==> src/rtl/bcd2bin_seq_pkg.sv <==
// Shared definitions for the sequential BCD-to-binary converter.
package bcd2bin_seq_pkg;

  typedef enum logic [1:0] {
    IDLE = 2'd0,
    CONV = 2'd1,
    DONE = 2'd2
  } state_t;

  localparam int unsigned DIGIT_W     = 4;
  localparam int unsigned MAX_DIGIT   = 9;
  localparam int unsigned CORR_THRESH = 8;
  localparam int unsigned CORR_OFFSET = 3;

endpackage

==> src/rtl/bcd2bin_seq_sub3.sv <==
// Reverse double-dabble digit correction: subtract 3 when the digit is 8 or more.
module bcd2bin_seq_sub3
  import bcd2bin_seq_pkg::*;
(
  input  logic [DIGIT_W-1:0] digit,
  output logic [DIGIT_W-1:0] corrected
);

  always_comb begin
    corrected = digit;
    if (digit >= DIGIT_W'(CORR_THRESH))
      corrected = digit - DIGIT_W'(CORR_OFFSET);
  end

endmodule

==> src/rtl/bcd2bin_seq.sv <==
// Sequential BCD-to-binary converter, one shift-and-correct step per clock,
// valid/ready handshake on input and output.
module bcd2bin_seq
  import bcd2bin_seq_pkg::*;
#(
  parameter int unsigned NDIGITS = 3,
  parameter int unsigned BIN_W   = 10
) (
  input  logic                   clk,
  input  logic                   rst,
  input  logic                   in_valid,
  output logic                   in_ready,
  input  logic [4*NDIGITS-1:0]   in_bcd,
  output logic                   out_valid,
  input  logic                   out_ready,
  output logic [BIN_W-1:0]       out_bin,
  output logic                   out_err
);

  localparam int unsigned BCD_W = DIGIT_W * NDIGITS;
  localparam int unsigned CNT_W = $clog2(BIN_W + 1);

  state_t             state, stateNext;
  logic [BCD_W-1:0]   bcdReg, bcdShift, bcdCorr;
  logic [BIN_W-1:0]   binReg, binShift;
  logic [CNT_W-1:0]   cnt;
  logic               badDigit;
  logic               lastStep;

  assign {bcdShift, binShift} = {bcdReg, binReg} >> 1;
  assign lastStep = (cnt == CNT_W'(BIN_W - 1));

  // Each digit is corrected from its own post-shift value, all in parallel.
  for (genvar g = 0; g < NDIGITS; g++) begin : genSub3
    bcd2bin_seq_sub3 uSub3 (
      .digit     (bcdShift[g*DIGIT_W +: DIGIT_W]),
      .corrected (bcdCorr[g*DIGIT_W +: DIGIT_W])
    );
  end

  always_comb begin
    badDigit = 1'b0;
    for (int unsigned i = 0; i < NDIGITS; i++) begin
      if (in_bcd[i*DIGIT_W +: DIGIT_W] > DIGIT_W'(MAX_DIGIT))
        badDigit = 1'b1;
    end
  end

  always_ff @(posedge clk or posedge rst) begin
    if (rst) state <= IDLE;
    else     state <= stateNext;
  end

  always_comb begin
    stateNext = state;
    in_ready  = 1'b0;
    out_valid = 1'b0;
    case (state)
      IDLE: begin
        in_ready = 1'b1;
        if (in_valid) stateNext = badDigit ? DONE : CONV;
      end
      CONV: begin
        if (lastStep) stateNext = DONE;
      end
      DONE: begin
        out_valid = 1'b1;
        if (out_ready) stateNext = IDLE;
      end
      default: stateNext = IDLE;
    endcase
  end

  always_ff @(posedge clk or posedge rst) begin
    if (rst) begin
      bcdReg  <= '0;
      binReg  <= '0;
      cnt     <= '0;
      out_bin <= '0;
      out_err <= 1'b0;
    end else begin
      case (state)
        IDLE: begin
          if (in_valid) begin
            if (badDigit) begin
              out_bin <= '0;
              out_err <= 1'b1;
            end else begin
              bcdReg  <= in_bcd;
              binReg  <= '0;
              cnt     <= '0;
              out_err <= 1'b0;
            end
          end
        end
        CONV: begin
          bcdReg <= bcdCorr;
          binReg <= binShift;
          cnt    <= cnt + CNT_W'(1);
          if (lastStep) out_bin <= binShift;
        end
        default: ;
      endcase
    end
  end

endmodule

==> config.mk <==
export PLATFORM = ihp-sg13g2
export DESIGN_NAME = bcd2bin_seq
export DESIGN_NICKNAME = d
export VERILOG_FILES = /design/src/rtl/bcd2bin_seq_pkg.sv /design/src/rtl/bcd2bin_seq_sub3.sv /design/src/rtl/bcd2bin_seq.sv
export SDC_FILE = /design/constraint.sdc
export NUM_CORES = 1
export LEC_CHECK = 0
export ABC_AREA = 1
export BUFFER_PORTS_ARGS = -buffer_cell sg13g2_buf_2
export CAP_MARGIN = 20
export CORE_MARGIN = 18
export CORE_UTILIZATION = 44
export CTS_CLUSTER_DIAMETER = 200
export DETAILED_ROUTE_END_ITERATION = 8
export HOLD_SLACK_MARGIN = 0.15
export PLACE_DENSITY = 0.63
export SYNTH_ARGS = -nofsm -noshare
export SYNTH_HDL_FRONTEND = slang
export SYNTH_SLANG_ARGS = --single-unit
==> constraint.sdc <==
create_clock -name clk -period 1.4 [get_ports clk]
set_input_delay 0.21 -clock clk [delete_from_list [all_inputs] [get_ports clk]]
set_output_delay 0.21 -clock clk [all_outputs]
set_load 0.02 [all_outputs]
## Yosys cells after proc, flatten, opt, wreduce, memory -nomap -nowiden

Cells that the tools add are included.

| storage, ports and cells | value |
|---|---|
| register bits | 39 |
| output and inout bits | 13 |
| word-level logic and storage cells | 57 |

| cells by class | value |
|---|---|
| add/subtract/negate cells | 4 |
| order comparisons | 6 |
| equality and inequality tests | 8 |
| multiplexer cells | 27 |
| reductions and logical operators | 6 |

Operators by type and width:

| cell | number |
|---|---|
| $mux W10 | 5 |
| $pmux W10 S2 | 2 |
| $mux W12 | 2 |
| $pmux W12 S2 | 1 |
| $mux W4 | 5 |
| $gt A4 B4 Y1 const B | 3 |
| $ne A2 B2 Y1 const B | 5 |
| $ge A4 B4 Y1 const B | 2 |
| $mux W2 | 4 |
| $pmux W4 S2 | 1 |
| $sub A4 B2 Y4 const B | 2 |
| $mux W1 | 6 |
| $pmux W2 S3 | 1 |
| $reduce_and A3 Y1 | 2 |
| $add A4 B1 Y4 const B | 1 |
| $eq A4 B4 Y1 const B | 1 |
| $ge A3 B4 Y1 const B | 1 |
| $reduce_and A4 Y1 | 1 |
| $sub A3 B2 Y4 const B | 1 |
| $eq A2 B1 Y1 const B | 1 |
| $eq A2 B2 Y1 const B | 1 |
| $logic_not A2 Y1 | 1 |
| $reduce_and A2 Y1 | 1 |
| $reduce_bool A2 Y1 | 1 |

## Depth between registers and ports, before layout

Gate-level depths: netlist of the first run.

| depth | value |
|---|---|
| depth in word-level cells | 7 |
| depth in mapped cells | 9 |
| gate-level depth less buffers | 8 |

## Cells and area by module

From an unflattened synthesis of the first run, not the netlist that was laid out.

| unflattened totals | value |
|---|---|
| cells, all modules | 246 |
| area, all modules | 3617.9 µm² |

Modules (own cells, without submodules):

| module | instances | cells each | area each (µm²) | seq. area each (µm²) |
|---|---|---|---|---|
| bcd2bin_seq | 1 | 213 | 3302.2 | 1861.6 |
| bcd2bin_seq_sub3 | 3 | 11 | 105.2 | 0.0 |

## Worst setup path after synthesis of the first run

OpenSTA, ideal clock, no wires.

| timing | value |
|---|---|
| path type | register to register |
| start | register state[1] |
| end | register out_bin[0] |
| data arrival time | 773 ps |
| path slack | 509 ps |
| stages on the path, launching flop included | 8 |
| buffers on the path | 1 |
| cells stage by stage | dfrbpq_1 nor2_2 nand2_1 nand2_1 nor3_2 buf_4 nand3_1 nand2_1 |

| on the way | value |
|---|---|
| cells in the longest elaborated chain, start to end | 3 |

RTL lines:

| what | line | source |
|---|---|---|
| start: declaration | bcd2bin_seq.sv:23 | `state_t state, stateNext;` |
| start signal: assignment | bcd2bin_seq.sv:51 | `else state <= stateNext;` |
| $eq A2 B1 Y1 / $logic_not A2 Y1 (equally long branches) | bcd2bin_seq.sv:82 | `case (state)` |
| $ne A2 B2 Y1 (no line) / $reduce_bool A2 Y1 (equally long branches) | - |  |
| $reduce_and A4 Y1 (no line) | - |  |
| end signal: assignment | bcd2bin_seq.sv:100 | `if (lastStep) out_bin <= binShift;` |
| end: declaration | bcd2bin_seq.sv:16 | `output logic [BIN_W-1:0] out_bin,` |

Several ways; a longest one is shown, not always the timed one.
A chain may end at the register's enable or synchronous reset.

## Worst setup path after layout of the first run

| timing | value |
|---|---|
| start | register state[1] |
| end | register bcdReg[1] |

| on the way | value |
|---|---|
| cells in the longest elaborated chain, start to end | 3 |

RTL lines:

| what | line | source |
|---|---|---|
| $logic_not A2 Y1 / $eq A2 B1 Y1 (equally long branches) | bcd2bin_seq.sv:82 |  |
| $ne A2 B2 Y1 (no line) / $reduce_bool A2 Y1 (equally long branches) | - |  |
| $reduce_and A3 Y1 (no line) | - |  |
| end signal: assignment | bcd2bin_seq.sv:89 | `bcdReg <= in_bcd;` |
| end signal: assignment | bcd2bin_seq.sv:97 | `bcdReg <= bcdCorr;` |
| end: declaration | bcd2bin_seq.sv:24 | `logic [BCD_W-1:0] bcdReg, bcdShift, bcdCorr;` |

Several ways; a longest one is shown, not always the timed one.

==> impl_metrics.toml, run 1 <==
[setup_path]
crit_top_cell = "nand2_1"
cp-end-kind = "flip-flop"
cp_max_fo = 7
crit_slowest_cell = "dfrbpq_1"
worst-path-buf-inv = 3
critPathTopFamily = "buffers and inverters"
crit_path_start_kind = "flip-flop"
crit_arrival_ps = 1250
crit_type = "flip-flop to flip-flop"
path_cells = "inv_2 > nand2_1 > buf_2 > buf_1 > a21oi_1 > o21ai_1 > nand2_1 > nand2_2 > nand2_1"
critPathMaxStageDelay_ps = 240
worstPathRequired_ps = 1500

[pwr]
pwr-share-comb_pct = 27.0
p_clk_share_pct = 12.7
seq_power_share_pct = 60.3
power_density_nw_per_um2 = 919
p_leak_nw = 255
switching_share_pct = 27.6
switchingPower_w = 0.00103
internal_power_w = 0.00270
vdd_ir_drop_max_v = 0.0134

[clock_network]
ctsResizeCount = 0
ctsHoldBuffers = 0
cts_setup_buffers = 0
insertion_delay_ps = 220
cts_tree = "built"
cts_inserted_buffers = 9
clkTransAtPathRegs_ps = 40
clock-sinks = 38
cts_root_buffer = "buf_4"
cts.htree.levels = 3
clockBufferDepth = 2

[routing]
antenna_left = 0
routedWlPerCell_um = 20.4
vias = 1612
first_pass_iters = 4
remaining_drc_errors = 0
via_per_inst = 5.43
drt_wl_total_um = 6070
drt_iter0_drc = 88

[yosys]
avgSynthCellArea_um2 = 14.9
ys_seq_area_share_pct = 50.5
synth_nets = 264
yosys.cell_types.count = 22
syn-cell-area_um2 = 3690
yosys_warnings = 1
synth_seq_cells = 38
syn_inst = 248

[die]
core_area_um2 = 7930
dieHeight_um = 128
num_io_pins = 29
rows = 23
start_util_pct = 46.5
nWellTaps = 0
die-area_um2 = 16300
dieWidth_um = 128

[timing]
fmax_mhz = 868
tightest_slew_ps = 235
hold_viol_final = 0
finalSetupTns_ps = 0
fin_crit_sh_pct = 82.3
fin_skew_ps = 4.21
slew_headroom_pct = 90.6
finalCriticalPeriod_ps = 1150
drv_fanout = 0
rsz0062_at_grt = "no"
slew_violations = 0
setup_viol = 0
fin_ws_ps = 247

[status]
status = "complete, no violations"

[min_path]
hp-class = "primary input to flip-flop"

[final_layout]
finalInstanceArea_um2 = 4060
postLayoutCoreUtil_pct = 51.2
num-nets-final = 313
area_growth_pct = 10.1
drive_gt1_share_pct = 19.9
antenna_cells = 0

[place]
gp_congestion = 0.455
pre_cts_ws_ps = 228
port_buffers = 28
placed_cell_area_um2 = 3920
dp_hpwl_um = 4790

[global_routing]
grt_max_degree = 9
antenna_found_initial = 0
grt_usage_pct = 5.65
first_global_vias = 1764
grt_pass1_wl_um = 10000
grt_overflow = 0

[run]
max-cap-violations = 0
## synth_stat cells
cell type / number / area, um^2
nand3b_1: 1 / 12.7
o21ai_1: 7 / 63.5
nor3_1: 2 / 18.1
nand4_1: 1 / 10.9
nor2b_1: 4 / 36.3
a22oi_1: 1 / 10.8
nor2_1: 10 / 72.6
buf_4: 6 / 87.1
buf_2: 4 / 36.3
buf_8: 3 / 70.8
nor3_2: 1 / 16.3
inv_1: 19 / 103
nor2_2: 4 / 43.5
nand3_1: 43 / 390
nand2b_2: 4 / 58.1
nand2b_1: 9 / 81.6
a21oi_1: 7 / 63.5
nand2_1: 72 / 523
inv_2: 2 / 14.5
xnor2_1: 1 / 14.5
dfrbpq_1: 38 / 1860
nand2_2: 9 / 98.0
## tightest hold or removal path, cell delays in order
cell     delay (ps)
buf_2            60
nand2_1          40
nand2_1          50
## routing by layer
layer   up-vias  global-route usage (%)  wire length, um
Metal5        -                       0               36
Metal1      917                       -                -
Metal3       12                    9.16             2500
Metal4        3                       0               69
Metal2      680                    14.0             3470
## final cells by class
| cell class | instances | area, um^2 |
|---|---|---|
| multi-input combinational | 176 | 1510 |
| fill | 484 | 3870 |
| timing repair buffer | 51 | 425 |
| clock inverter | 2 | 10.9 |
| inverter | 21 | 118 |
| sequential | 38 | 1860 |
| clock buffer | 9 | 131 |
## registers in the layout, summed over array words and instances, names as in the netlist
| register | cells |
|---|---|
| out_bin | 10 |
| binReg | 9 |
| out_err | 1 |
| bcdReg | 12 |
| state | 2 |
| cnt | 4 |
## layout by cell type, fill, tap and decap left out, drive strengths merged, types with 3 or more instances in the layout
cell / netlist / routed
a21oi: 7 / 7
buf: 13 / 60
dfrbpq: 38 / 38
o21ai: 7 / 7
nor3: 3 / 3
nand2: 81 / 81
nand3: 43 / 43
nand2b: 13 / 13
nor2b: 4 / 4
nor2: 14 / 14
inv: 21 / 23
## metrics by stage
| stage | std cells | hold WS [ps] | power (W) |
|---|---|---|---|
| final | 297 | 177 | 0.00373 |
| after floorplan | 248 | 268 | 0.00307 |
| after global routing | 297 | 166 | 0.00398 |
| after CTS | 297 | 169 | 0.00377 |
| after global placement | 286 | 278 | 0.00328 |
| after detailed placement | 286 | 279 | 0.00329 |
## final timing paths
path / startpoint / to / slack (ps) / depth (start not counted)
worst max-delay path: state[1] / bcdReg[1] / 250 / 9
worst min-delay path: in_bcd[11] / bcdReg[11] / 180 / 3
worst max register to register: state[1] / bcdReg[1] / 250 / 9
worst min register to register: out_bin[8] / out_bin[8] / 290 / 2
max in group asynchronous: rst / out_bin[0] / 760 / 3
min in group asynchronous: rst / bcdReg[11] / 330 / 2
## kinds of logic after synthesis
| kind of cell | after synthesis | synth area share [%] |
|---|---|---|
| flip-flops | 38 | 50.5 |
| buffers and inverters | 34 | 8.46 |
| AND/OR/NAND/NOR | 160 | 36.9 |
| XOR/XNOR | 1 | 0.394 |
| AO/OA/AOI/OAI | 15 | 3.74 |
## power groups by stage
stage          Clock (W)  Combinational (W)  Sequential, W
2_1_floorplan          0           0.000824        0.00224
3_3_place_gp           0            0.00101        0.00227
3_5_place_dp           0            0.00102        0.00227
4_1_cts         0.000493            0.00102        0.00225
5_1_grt         0.000536            0.00115        0.00229
6_report        0.000474            0.00101        0.00225
No activity file was read; power rests on OpenSTA's default activity.
==> inputs of run 2 (changes only) <==
Settings changed: ABC_AREA 1 to 0.
Clock period 1.4 ns to 1.2 ns, I/O delays scaled along.
==> impl_metrics.toml, run 2 <==
[clock_network]
ctsResizeCount = 0
clock-sinks = 38
clkTransAtPathRegs_ps = 40
cts.htree.levels = 3
clockBufferDepth = 2
cts_root_buffer = "buf_4"
insertion_delay_ps = 220
cts_inserted_buffers = 9
cts_tree = "built"

[final_layout]
drive_gt1_share_pct = 19.4
postLayoutCoreUtil_pct = 52.9
layout_commonest_cell = "dfrbpq_1"
regMostFlops = "bcdReg"
finalInstanceArea_um2 = 3850
n_fill_cell = 429
reg.largest.list = "bcdReg x12, out_bin x10, binReg x9"
num-nets-final = 263
final_cell_mix = "dfrbpq_1 (38), buf_2 (32), nand2_1 (23)"
largest_register_ffs = 12
area_growth_pct = 13.6
antenna_cells = 0

[place]
dp_hpwl_um = 4700
port_buffers = 28
gp_congestion = 0.478
placed_cell_area_um2 = 3670

[timing]
hold_viol_final = 0
setup_viol = 0
finalSetupTns_ps = 0
slew_violations = 0
rsz0062_at_grt = "no"
tightest_slew_ps = 245
slew_headroom_pct = 90.2
fin_crit_sh_pct = 90.0
finalCriticalPeriod_ps = 1080
fmax_mhz = 926
fin_skew_ps = 5.57
drv_fanout = 0

[yosys]
synth_flop_cell = "dfrbpq_1"
ys_seq_area_share_pct = 55.0
netlist.area_leader.share_pct = 55.0
avgSynthCellArea_um2 = 17.5
synth_seq_cells = 38
syn-cell-area_um2 = 3390
yosys.area.top_type = "dfrbpq_1"
synth_most_common_cell = "dfrbpq_1"
synth_commonest_cells = "dfrbpq_1 (38), nand2_1 (23), o21ai_1 (16)"
syn_inst = 194
synth_area_leaders = "dfrbpq_1 (55%), nand2_1 (4.9%), a21o_1 (4.5%)"
yosys.cell_types.count = 29
yosys_warnings = 1
synth_nets = 210

[routing]
drt_wl_total_um = 5960
antenna_left = 0
first_pass_iters = 4
remaining_drc_errors = 0
drt_iter0_drc = 87
routedWlPerCell_um = 24.1
via_per_inst = 6.12
vias = 1511

[die]
core_area_um2 = 7260
num_io_pins = 29
rows = 22
start_util_pct = 46.6
nWellTaps = 0
die-area_um2 = 15300
dieWidth_um = 124
dieHeight_um = 124

[setup_path]
crit_path_start_kind = "flip-flop"
crit_slowest_cell = "dfrbpq_1"
crit_type = "flip-flop to flip-flop"
path_cells = "nand2b_1 > buf_1 > nand2_1 > o21ai_1"
critPathTopFamily = "simple AND/OR/NAND/NOR gates"
critPathLaunch = "state[1]"
critPathMaxStageDelay_ps = 240
cp-end-kind = "flip-flop"
crit_arrival_ps = 1160
regToRegStartpoint = "state[1]"
worst-path-buf-inv = 1
cp_max_fo = 7
worstPathRequired_ps = 1280

[global_routing]
antenna_found_initial = 0
grt_max_degree = 9
grt_pass1_wl_um = 9830
grt_overflow = 0
grt_usage_pct = 5.69
first_global_vias = 1600

[min_path]
hp-class = "primary input to flip-flop"
hp-start = "in_bcd[1]"

[pwr]
vdd_ir_drop_max_v = 0.0137
p_leak_nw = 231
fin_total_pwr_w = 0.00412
power_density_nw_per_um2 = 1070

[status]
status = "complete, no violations"

[run]
max-cap-violations = 0
run 2: final timing paths:
check,endpoint,depth (start not counted),slack [ps]
worst min register to register,binReg[9],2,300
max in group asynchronous,bcdReg[0],3,560
worst min-delay path,bcdReg[1],3,170
worst max register to register,binReg[1],4,120
worst max-delay path,binReg[1],4,120
min in group asynchronous,cnt[1],2,320
run 2: through the flow:
stage | instances | setup slack, ps | hold slack [ps]
finish | 247 | 120 | 166
global route | 247 | 13.3 | 156
CTS | 246 | 92.4 | 157
detailed placement | 233 | -2.27 | 294
global placement | 233 | 6.66 | 284
floorplan | 194 | 151 | 271
run 2: final cells by class:
type | count | area, um^2 | share of cell area, %
multi-input cells | 132 | 1290 | 33.5
inverters | 13 | 70.8 | 1.84
clock buffers | 9 | 131 | 3.40
clock inverters | 2 | 10.9 | 0.283
repair buffers | 53 | 484 | 12.6
flip-flops and latches | 38 | 1860 | 48.4
run 2: power by group:
group / total, W / switching, W / internal, W
registers: 0.00254 / 0.000221 / 0.00232
logic: 0.00103 / 0.000577 / 0.000450
clock network: 0.000559 / 0.000279 / 0.000279
total: 0.00412 / 0.00108 / 0.00305
run 2: cell families after synthesis:
logic type | synth area share, %
buf+inv | 6.97
simple gates | 19.8
xor+xnor | 2.57
compound gates | 15.1
flops | 55.0
mux | 0.590
run 2: what timing repair did:
action / in CTS / in global routing
setup buffers: 0 / 1
hold buffers: 2 / 0
endpoints found under the setup margin: 0 / 2
endpoints found under the hold margin: 2 / 0
run 2: worst min-delay path, stage by stage:
cell	delay (ps)
buf_2	60
nand3_1	40
nand3_1	70
run 2: metal layers:
metal | GRT usage, % | vias up | wire (um)
Metal4 | 0 | 0 | 73
Metal3 | 8.37 | 20 | 2450
Metal5 | 0 | - | 0
Metal1 | - | 794 | -
Metal2 | 15.3 | 697 | 3440
